===== config.mk =====
export PLATFORM = asap7
export DESIGN_NAME = pc_fetch_ctrl_flat
export DESIGN_NICKNAME = d
export VERILOG_FILES = /design/src/rtl/pc_fetch_if.sv /design/src/rtl/pc_fetch_ctrl.sv /design/src/flat_wrapper.sv
export SDC_FILE = /design/constraint.sdc
export NUM_CORES = 1
export LEC_CHECK = 0
export BUFFER_PORTS_ARGS = -buffer_cell BUFx2_ASAP7_75t_R
export CORE_MARGIN = 1.5
export CORE_UTILIZATION = 45
export CORNER = WC
export CTS_BUF_LIST = BUFx16f_ASAP7_75t_R
export CTS_CLUSTER_DIAMETER = 20
export CTS_CLUSTER_SIZE = 40
export DETAILED_ROUTE_END_ITERATION = 10
export PLACE_DENSITY = 0.69
export REMOVE_ABC_BUFFERS = 1
export SLEW_MARGIN = 20
export SYNTH_ARGS = -nofsm -noshare
export SYNTH_HDL_FRONTEND = slang
export SYNTH_SLANG_ARGS = --single-unit

===== constraint.sdc =====
# times in ps, capacitances in fF
create_clock -name clk -period 1480 [get_ports clk]
set_input_delay 296 -clock clk [delete_from_list [all_inputs] [get_ports clk]]
set_output_delay 296 -clock clk [all_outputs]
set_load 1 [all_outputs]

===== src/rtl/pc_fetch_if.sv =====
// pc_fetch_if: bundles the fetch-control handshake between the sequencer
// (decoder/lookup side, plus the testbench) and pc_fetch_ctrl.
//   master: drives start/stall/branch_en/taken/rel/target/halt,
//           observes prog_ctr/running/done/cycle_cnt
//   slave : the pc_fetch_ctrl side (mirror image)
interface pc_fetch_if #(
  parameter int D  = 12,
  parameter int CW = 16
);
  logic          start;
  logic          stall;
  logic          branch_en;
  logic          taken;
  logic          rel;
  logic [D-1:0]  target;
  logic          halt;
  logic [D-1:0]  prog_ctr;
  logic          running;
  logic          done;
  logic [CW-1:0] cycle_cnt;

  modport master (
    output start, stall, branch_en, taken, rel, target, halt,
    input  prog_ctr, running, done, cycle_cnt
  );

  modport slave (
    input  start, stall, branch_en, taken, rel, target, halt,
    output prog_ctr, running, done, cycle_cnt
  );
endinterface


===== src/rtl/pc_fetch_ctrl.sv =====
// pc_fetch_ctrl: program counter and fetch sequencing stage.
// Consumes the branch-target lookup output plus decoder branch/halt flags
// and produces the next fetch address. Owns the IDLE/RUN/DONE handshake and
// a saturating count of clocks spent in RUN.
// Ports:
//   clk   - system clock, rising edge
//   reset - synchronous, active-high, dominates all inputs
//   bus   - pc_fetch_if slave: start, stall, branch_en, taken, rel, target,
//           halt in; prog_ctr, running, done, cycle_cnt out (all registered)
module pc_fetch_ctrl #(
  parameter int D  = 12,
  parameter int CW = 16
) (
  input logic          clk,
  input logic          reset,
  pc_fetch_if.slave    bus
);

  typedef enum logic [1:0] {
    IDLE = 2'd0,
    RUN  = 2'd1,
    DONE = 2'd2
  } state_t;

  state_t        state, state_nxt;
  logic [D-1:0]  pc_q, pc_nxt;
  logic [CW-1:0] cnt_q, cnt_nxt;
  logic          running_q, running_nxt;
  logic          done_q, done_nxt;

  // Counter sticks at all-ones instead of wrapping.
  function automatic logic [CW-1:0] sat_inc(input logic [CW-1:0] v);
    return (v == {CW{1'b1}}) ? v : v + CW'(1);
  endfunction

  // State and output registers
  always_ff @(posedge clk) begin
    if (reset) begin
      state     <= IDLE;
      pc_q      <= '0;
      cnt_q     <= '0;
      running_q <= 1'b0;
      done_q    <= 1'b0;
    end else begin
      state     <= state_nxt;
      pc_q      <= pc_nxt;
      cnt_q     <= cnt_nxt;
      running_q <= running_nxt;
      done_q    <= done_nxt;
    end
  end

  // Next-state logic: stall outranks halt, so a stalled halt is retried
  always_comb begin
    state_nxt = state;
    case (state)
      IDLE:    if (bus.start) state_nxt = RUN;
      RUN:     if (!bus.stall && bus.halt) state_nxt = DONE;
      DONE:    if (bus.start) state_nxt = RUN;
      default: state_nxt = IDLE;
    endcase
  end

  // Output / datapath logic
  always_comb begin
    pc_nxt      = pc_q;
    cnt_nxt     = cnt_q;
    running_nxt = (state_nxt == RUN);
    done_nxt    = (state_nxt == DONE);
    case (state)
      IDLE: begin
        pc_nxt = '0;
        if (bus.start) cnt_nxt = '0;
      end
      RUN: begin
        // Every RUN edge counts, stalls and the halting edge included.
        cnt_nxt = sat_inc(cnt_q);
        if (!bus.stall && !bus.halt) begin
          if (bus.branch_en && bus.taken) begin
            // A D-bit add of the two's-complement offset is the signed
            // relative jump with the carry discarded.
            pc_nxt = bus.rel ? pc_q + bus.target : bus.target;
          end else begin
            pc_nxt = pc_q + D'(1);
          end
        end
      end
      DONE: begin
        if (bus.start) begin
          pc_nxt  = '0;
          cnt_nxt = '0;
        end
      end
      default: begin
        pc_nxt  = '0;
        cnt_nxt = '0;
      end
    endcase
  end

  assign bus.prog_ctr  = pc_q;
  assign bus.cycle_cnt = cnt_q;
  assign bus.running   = running_q;
  assign bus.done      = done_q;

endmodule


===== src/flat_wrapper.sv =====
// flat-port wrapper written by rule: the top's interface ports become plain ports
module pc_fetch_ctrl_flat 
#(
  parameter int D  = 12,
  parameter int CW = 16
)
  (clk, reset, bus_start, bus_stall, bus_branch_en, bus_taken, bus_rel, bus_target, bus_halt, bus_prog_ctr, bus_running, bus_done, bus_cycle_cnt);
  pc_fetch_if #(.D(D), .CW(CW)) bus_i ();
  input logic clk;
  input logic reset;
  input wire logic [$bits(bus_i.start)-1:0] bus_start;
  input wire logic [$bits(bus_i.stall)-1:0] bus_stall;
  input wire logic [$bits(bus_i.branch_en)-1:0] bus_branch_en;
  input wire logic [$bits(bus_i.taken)-1:0] bus_taken;
  input wire logic [$bits(bus_i.rel)-1:0] bus_rel;
  input wire logic [$bits(bus_i.target)-1:0] bus_target;
  input wire logic [$bits(bus_i.halt)-1:0] bus_halt;
  output wire logic [$bits(bus_i.prog_ctr)-1:0] bus_prog_ctr;
  output wire logic [$bits(bus_i.running)-1:0] bus_running;
  output wire logic [$bits(bus_i.done)-1:0] bus_done;
  output wire logic [$bits(bus_i.cycle_cnt)-1:0] bus_cycle_cnt;
  assign bus_i.start = bus_start;
  assign bus_i.stall = bus_stall;
  assign bus_i.branch_en = bus_branch_en;
  assign bus_i.taken = bus_taken;
  assign bus_i.rel = bus_rel;
  assign bus_i.target = bus_target;
  assign bus_i.halt = bus_halt;
  assign bus_prog_ctr = bus_i.prog_ctr;
  assign bus_running = bus_i.running;
  assign bus_done = bus_i.done;
  assign bus_cycle_cnt = bus_i.cycle_cnt;
  pc_fetch_ctrl #(.D(D), .CW(CW)) u_core (.clk(clk), .reset(reset), .bus(bus_i));
endmodule

==> results of run 1 <==
[state kept, by name (all words and copies together) (netlist names)]
name	count
u_core.bus.cycle_cnt	16
u_core.state	1
u_core.bus.prog_ctr	12
u_core.bus.running	1
[worst max-delay path: cells and delay by family]
kind,cells,cell delay [ps]
AO/OA/AOI/OAI,4,130
XOR/XNOR,1,64
adder cells (fa/ha/maj),3,143
buffers and inverters,1,31
AND/OR/NAND/NOR,1,38
[metrics by stage]
stage	cells	util, %	setup WS, ps	cell area (um^2)	power, mW
2_1_floorplan	314	-	807	36.7	0.0261
3_3_place_gp	429	51.6	754	42.2	0.0286
3_5_place_dp	429	51.6	747	42.2	0.0287
4_1_cts	436	53.8	811	44.0	0.0553
5_1_grt	436	53.8	796	44.0	0.0564
6_report	436	53.8	810	44.0	0.0552
[layer usage]
| layer | global-route usage (%) | vias to the layer above | share of wire, % |
|---|---|---|---|
| M1 | - | 1200 | - |
| M2 | 13.6 | 1602 | 40 |
| M3 | 13.3 | 136 | 49 |
| M4 | 2.05 | 37 | 6.7 |
| M5 | 2.11 | 0 | 4.6 |
| M6 | 0 | 0 | 0 |
| M7 | 0 | - | 0 |
[area by class of cell]
| type | instances | area share, % |
|---|---|---|
| clock buffers | 5 | 3.65 |
| repair buffers | 49 | 8.12 |
| inverters | 44 | 4.38 |
| clock inverters | 2 | 0.298 |
| flip-flops and latches | 30 | 19.9 |
| multi-input cells | 240 | 59.3 |
| well taps | 66 | 4.38 |
[synthesized netlist by cell type, types with 8 or more instances]
master    instances  area, um^2
NOR2x1            8       0.700
OAI21x1          11        1.28
AO21x1           18        1.57
OA211x2          12        1.40
OR2x2            16        1.40
BUFx2            12       0.875
AND3x1           16        1.40
XNOR2x2          23        3.69
AOI21x1          16        1.87
AND2x2           19        1.66
DFFHQNx1         30        8.75
OR3x1            22        1.92
NAND2x1          22        1.92
INVx1            44        1.92
OA21x2           14        1.43
[how the worst max path moves through the flow]
stage	to	slack [ps]	depth (start not counted)
global route	u_core.bus.prog_ctr[6]	796	10
global placement	u_core.bus.prog_ctr[6]	754	10
finish	u_core.bus.prog_ctr[6]	810	10
floorplan	u_core.bus.prog_ctr[6]	807	9
CTS	u_core.bus.prog_ctr[6]	811	10
detailed placement	u_core.bus.prog_ctr[6]	747	10
[kinds of logic after synthesis]
group	Yosys count	synth area share, %
AOI/OAI and AO/OA	84	25.2
and+or+nand+nor	122	29.3
buffers and inverters	60	8.51
xor gates and xnor gates	26	11.0
adders and majority gates	8	2.95
DFF	30	23.0
[report_power, final]
part	switching (mW)	internal, mW	total, mW
sequential	0.000287	0.0194	0.0198
combinational	0.00451	0.00343	0.00842
clock	0.00845	0.0185	0.0270
total	0.0132	0.0414	0.0552
==> results.cfg, run 1 <==
[power_and_ir_drop]
powerDensity_nw_per_um2 = 1260
irDropWorstVdd_uv = 607
leakage_nw = 599

[min_path]
hold_class = flop to flop
min_from = u_core.bus.cycle_cnt[15]
holdPathStages = 1
holdPathEnd = u_core.bus.cycle_cnt[15]

[timing]
tns_ps = 0
rsz0062_at_grt = false
worst_slew_pin_slew_ps = 211
fmax_ghz = 1.49
fin_crit_ps = 670
setup_viol = 0
finalCritPeriodShare_pct = 45.3
final_hold_viol_count = 0
relSlewSlack_pct = 34.1
hold-worst-slack_ps = 85.3
finClkSkew_ps = 3.03
maxSlewViolCount = 0

[logic_synthesis]
ys_seq_elements = 30
synth_cells = 330
yosysWarnings = 1
syn_area_um2 = 38.1
ys_types = 34
synth_area_per_cell_um2 = 0.115
synth-seq-area-share_pct = 23.0
synthArstFlopShare_pct = 0
synthFlopType = DFFHQNx1

[route]
drc = 0
wl_per_cell_um = 1.79
wl_um = 781
drt-initial-drc-count = 39
wl_m3_um = 380
dr.pass1.iters = 3
antenna_left = 0
viasPerCell = 6.82
vias = 2975
drt-m2-wl_um = 311
dr_wl_m4_um = 52

[worst_setup_path]
required_ps = 1514
crit_slowest_cell = XNOR2x2
r2r_start = u_core.bus.prog_ctr[0]
crit_top_cell = MAJx2
max_stage_delay_ps = 64
critical_path.max_fanout = 5
startpoint_type = input port
worstPathCellList = BUFx2, AND2x2, FAx1, MAJx2, MAJx2, OAI21x1, XNOR2x2, AO21x1, AOI21x1, OA211x2
reg2reg_to = u_core.bus.prog_ctr[6]
reg2reg_depth = 10
critPathArrivalTime_ps = 703
critPathKind = input port to flop
setup.worst_path.end_class = flop
r2r_slack_ps = 930
worstSetupStartpoint = bus_target[0]

[clock_tree]
cts_num_sinks = 30
cts_resized = 0
clk_latency_ps = 55
htree_num_levels = 2
cts_setup_buffers = 0
clk_path_buf_depth = 2
path_clk_slew_ps = 14
numCtsBuffers = 5
cts_tree = built
cts_root_buf = BUFx16f
cts_hold_buf = 0

[die]
die_y_um = 12.2
die_area_um2 = 149
core_um2 = 81.8
initial_utilization_pct = 46.5
fp.dieW_um = 12.2
ios = 50
rows = 33

[layout]
fillerInstances = 500
regArea_um2 = 8.75
layout.nets = 391
multi_input_area_um2 = 26.1
final_common_cell = BUFx2
layout-drive-gt1-share_pct = 41.4
layout_common_cells = BUFx2, INVx1, DFFHQNx1
antennaDiodeCount = 0
area_growth_syn_to_layout_pct = 15.6

[placement]
hpwl_um = 623
io_buffers = 49
gp_congestion = 0.527

[global_route]
grt_pass1_vias = 2754
grt_first_pass_wirelength_mm = 1.27
grt_usage_pct = 6.41
grt_max_degree = 21
overflow = 0

[run]
drv_cap = 0

[run_status]
status = finished, final reports clean
(Power assumes the default switching activity.)
==> inputs of run 2 (changes only) <==
--- a/config.mk
+++ b/config.mk
@@ -13,7 +13,7 @@
 export CTS_CLUSTER_DIAMETER = 20
 export CTS_CLUSTER_SIZE = 40
 export DETAILED_ROUTE_END_ITERATION = 10
-export PLACE_DENSITY = 0.69
+export PLACE_DENSITY = 0.71
 export REMOVE_ABC_BUFFERS = 1
 export SLEW_MARGIN = 20
 export SYNTH_ARGS = -nofsm -noshare
==> constraint.sdc (replaced) <==
# times in ps, capacitances in fF
create_clock -name clk -period 610 [get_ports clk]
set_input_delay 122 -clock clk [delete_from_list [all_inputs] [get_ports clk]]
set_output_delay 122 -clock clk [all_outputs]
set_load 1 [all_outputs]
==> results.cfg, run 2 (same netlist as run 1, synthesis figures left out) <==
[power_and_ir_drop]
internal-power_mw = 0.101
leakage_nw = 607
powerDensity_nw_per_um2 = 2990
p_comb_share_pct = 15.1
swShare_pct = 23.9
p_seq_share_pct = 36.0
p_clk_share_pct = 48.9
irDropWorstVdd_uv = 1450
switchingPower_mw = 0.0317

[timing]
rsz0062_at_grt = false
finalCritPeriodShare_pct = 87.8
setup_viol = 0
fin_crit_ps = 536
tns_ps = 0
final_hold_viol_count = 0
worst_slew_pin_slew_ps = 156
fmax_ghz = 1.87
finClkSkew_ps = 3.15
relSlewSlack_pct = 51.2
maxSlewViolCount = 0

[clock_tree]
path_clk_slew_ps = 14
clk_path_buf_depth = 2
clk_latency_ps = 54
cts_setup_buffers = 0
cts_root_buf = BUFx16f
cts_resized = 0
cts_num_sinks = 30
cts_tree = built
numCtsBuffers = 5
htree_num_levels = 2
cts_hold_buf = 0

[worst_setup_path]
critPathKind = flop to flop
required_ps = 644
critical_path.max_fanout = 8
critPathArrivalTime_ps = 570
worstSetupStartpoint = u_core.bus.cycle_cnt[3]
setup.worst_path.end_class = flop
r2r_start = u_core.bus.cycle_cnt[3]
startpoint_type = flop

[die]
rows = 33
initial_utilization_pct = 46.5
fp.dieW_um = 12.2
die_area_um2 = 149
core_um2 = 81.8
die_y_um = 12.2
ios = 50

[global_route]
grt_first_pass_wirelength_mm = 1.27
overflow = 0
grt_max_degree = 20
grt_pass1_vias = 2823
grt_usage_pct = 6.29

[placement]
hpwl_um = 616
gp_congestion = 0.543
dp.cells = 435
io_buffers = 49

[layout]
antennaDiodeCount = 0
multi_input_area_um2 = 26.1
instances_no_fill = 443
layout.nets = 397
regArea_um2 = 8.75
final_common_cell = BUFx2
largest_register_ffs = 16
layout-drive-gt1-share_pct = 42.2
area_growth_syn_to_layout_pct = 16.8
layout_common_cells = BUFx2, INVx1, DFFHQNx1
fillerInstances = 484

[route]
dr.pass1.iters = 3
viasPerCell = 6.73
drc = 0
antenna_left = 0
drt-initial-drc-count = 65
vias = 2983
wl_per_cell_um = 1.74
wl_um = 769

[run_status]
status = finished, final reports clean

[run]
drv_cap = 0

[min_path]
min_from = u_core.bus.cycle_cnt[15]
hold_class = flop to flop
[run 2: cell count changes in the layout (fill, tap and decap cells not counted)]
cell and delta:
BUFx2 +6, INVx1 +1, INVx2 +1, INVx3 -1
[run 2: power groups by stage]
stage	logic, mW	registers [mW]	clock network (mW)
after floorplan	0.0136	0.0489	0
after global placement	0.0199	0.0489	0
after detailed placement	0.0201	0.0489	0
after CTS	0.0201	0.0479	0.0656
after global routing	0.0211	0.0479	0.0675
final	0.0200	0.0479	0.0651
[run 2: worst paths after layout]
| kind | slack [ps] | end | cells past startpoint |
|---|---|---|---|
| setup / recovery | 74 | u_core.bus.cycle_cnt[10] | 8 |
| hold / removal | 86 | u_core.bus.cycle_cnt[15] | 1 |
| setup reg to reg | 74 | u_core.bus.cycle_cnt[10] | 8 |
| hold reg to reg | 86 | u_core.bus.cycle_cnt[15] | 1 |
[run 2: layout make-up]
class                           instances  area share [%]
Inverter                               44            4.33
Sequential cell                        30            19.7
Multi-Input combinational cell        240            58.7
Timing Repair Buffer                   55            9.02
Tap cell                               66            4.33
Clock buffer                            5            3.61
Clock inverter                          3           0.361
[run 2: per-stage QoR]
step / setup slack, ps / cell area, um^2 / power (mW) / util [%] / hold WS (ps)
2_1_floorplan: 78.0 / 36.7 / 0.0625 / - / 80.9
3_3_place_gp: 63.6 / 42.7 / 0.0688 / 52.2 / 85.1
3_5_place_dp: 58.0 / 42.7 / 0.0690 / 52.2 / 85.2
4_1_cts: 77.3 / 44.4 / 0.134 / 54.3 / 85.5
5_1_grt: 59.5 / 44.4 / 0.136 / 54.3 / 88.1
6_report: 74.3 / 44.4 / 0.133 / 54.3 / 85.5
[run 2: layer usage]
metal | up-vias | GRT usage [%] | routed length [um] | share of wire [%]
M1 | 1213 | - | - | -
M2 | 1598 | 13.3 | 292 | 38
M3 | 131 | 13.3 | 383 | 50
M4 | 41 | 1.52 | 53 | 6.9
M5 | 0 | 2.33 | 40 | 5.2
M6 | 0 | 0 | 0 | 0
M7 | - | 0 | 0 | 0
[run 2: worst max-delay path, cell delays in order (launching register included)]
cell	delay (ps)
DFFHQNx1	96
OR4x1	82
OR4x1	78
OA31x2	64
NAND3x1	51
OR2x2	48
NOR2x1	22
XNOR2x2	47
AND2x2	28
==> inputs of run 3 (changes only) <==
--- a/config.mk
+++ b/config.mk
@@ -9,7 +9,6 @@
 export CORE_MARGIN = 1.5
 export CORE_UTILIZATION = 45
 export CORNER = WC
-export CTS_BUF_LIST = BUFx16f_ASAP7_75t_R
 export CTS_CLUSTER_DIAMETER = 20
 export CTS_CLUSTER_SIZE = 40
 export DETAILED_ROUTE_END_ITERATION = 10
==> results.cfg, run 3 (same netlist as run 1, synthesis figures left out) <==
[die]
die_y_um = 12.2
core_um2 = 81.8
rows = 33
ios = 50
die_area_um2 = 149
fp.dieW_um = 12.2
initial_utilization_pct = 46.5

[timing]
worst_slew_pin_slew_ps = 158
finalCritPeriodShare_pct = 88.9
maxSlewViolCount = 0
fmax_ghz = 1.84
fin_crit_ps = 542
finClkSkew_ps = 7.38
rsz0062_at_grt = false
final_hold_viol_count = 0
relSlewSlack_pct = 50.7
tns_ps = 0
setup_viol = 0

[route]
viasPerCell = 6.71
antenna_left = 0
dr.pass1.iters = 4
dr_wl_m4_um = 54
wl_m3_um = 375
wl_per_cell_um = 1.72
drt-m2-wl_um = 289
wl_um = 760
dr.max_layer_used = M5
vias = 2971
drt-initial-drc-count = 69
drc = 0

[clock_tree]
cts_setup_buffers = 0
cts_num_sinks = 30
numCtsBuffers = 5
clk_path_buf_depth = 2
cts_root_buf = BUFx2
cts_resized = 0
clk_latency_ps = 76
cts_hold_buf = 0
cts_tree = built
htree_num_levels = 2
path_clk_slew_ps = 46

[worst_setup_path]
startpoint_type = flop
crit_top_cell = OR4x1
path_delay_family = simple AND/OR/NAND/NOR gates
max_stage_delay_ps = 105
critPathBufInv = 0
required_ps = 666
critPathKind = flop to flop
crit_slowest_cell = DFFHQNx1
worstPathCellList = OR4x1, OR4x1, OA31x2, NAND3x1, OR2x2, NOR2x1, XNOR2x2, AND2x2
setup.worst_path.end_class = flop
critPathArrivalTime_ps = 598
critical_path.max_fanout = 8

[layout]
layout-drive-gt1-share_pct = 42.4
area_growth_syn_to_layout_pct = 14.1
layout.nets = 397
largest_register_ffs = 16
layout_common_cells = BUFx2, INVx1, DFFHQNx1
final_common_cell = BUFx2
antennaDiodeCount = 0

[run_status]
status = finished, final reports clean

[global_route]
grt_first_pass_wirelength_mm = 1.25
grt_max_degree = 20
grt_usage_pct = 6.22
overflow = 0
grt_pass1_vias = 2795

[min_path]
hold_class = input port to flop

[power_and_ir_drop]
power_mw = 0.0981
irDropWorstVdd_uv = 760
leakage_nw = 582
powerDensity_nw_per_um2 = 2260

[placement]
gp_congestion = 0.543
io_buffers = 49
hpwl_um = 616

[run]
drv_cap = 0
run 3: cell count changes in the layout (fill, tap and decap cells not counted), sizes merged:
cell,before,now
BUF,60,63
INV,47,44
run 3: cell type report:
class	instances	area [um^2]
well taps	66	1.92
inverters	44	1.92
multi-input cells	240	26.1
repair buffers	55	4.01
clock buffers	8	0.758
fillers	483	38.4
flip-flops and latches	30	8.75
run 3: path summary, 6_finish.rpt:
| check | from | end | slack, ps | cells past startpoint |
|---|---|---|---|---|
| setup / recovery | u_core.bus.cycle_cnt[3] | u_core.bus.cycle_cnt[10] | 68 | 8 |
| setup reg to reg | u_core.bus.cycle_cnt[3] | u_core.bus.cycle_cnt[10] | 68 | 8 |
| hold / removal | bus_stall | u_core.bus.running | 78 | 3 |
| hold reg to reg | u_core.bus.cycle_cnt[15] | u_core.bus.cycle_cnt[15] | 85 | 1 |
run 3: routing by layer:
metal,GRT usage [%],up-vias
M3,12.9,140
M5,2.16,0
M7,0,-
M1,-,1213
M6,0,0
M4,1.60,47
M2,13.4,1571
run 3: where the power goes:
part / total, mW / switching (mW) / internal, mW
Combinational: 0.0200 / 0.0110 / 0.00852
Clock: 0.0311 / 0.0157 / 0.0154
Sequential: 0.0469 / 0.000610 / 0.0462
run 3: stage by stage:
stage               hold WS [ps]  cells  worst slack, ps  util, %  area (um^2)
detailed placement          85.2    435             58.0     52.2         42.7
finish                      78.2    443             67.6     53.1         43.4
global placement            85.1    435             63.6     52.2         42.7
floorplan                   80.9    314             78.0        -         36.7
CTS                         78.3    443             68.8     53.1         43.4
global route                78.2    443             49.3     53.1         43.4
run 3: worst reg2reg max path: cells and delay by family (launching register included):
kind            cells  stage delay, ps
flops               1             105
xor+xnor            1              47
compound gates      1              64
simple gates        6             306
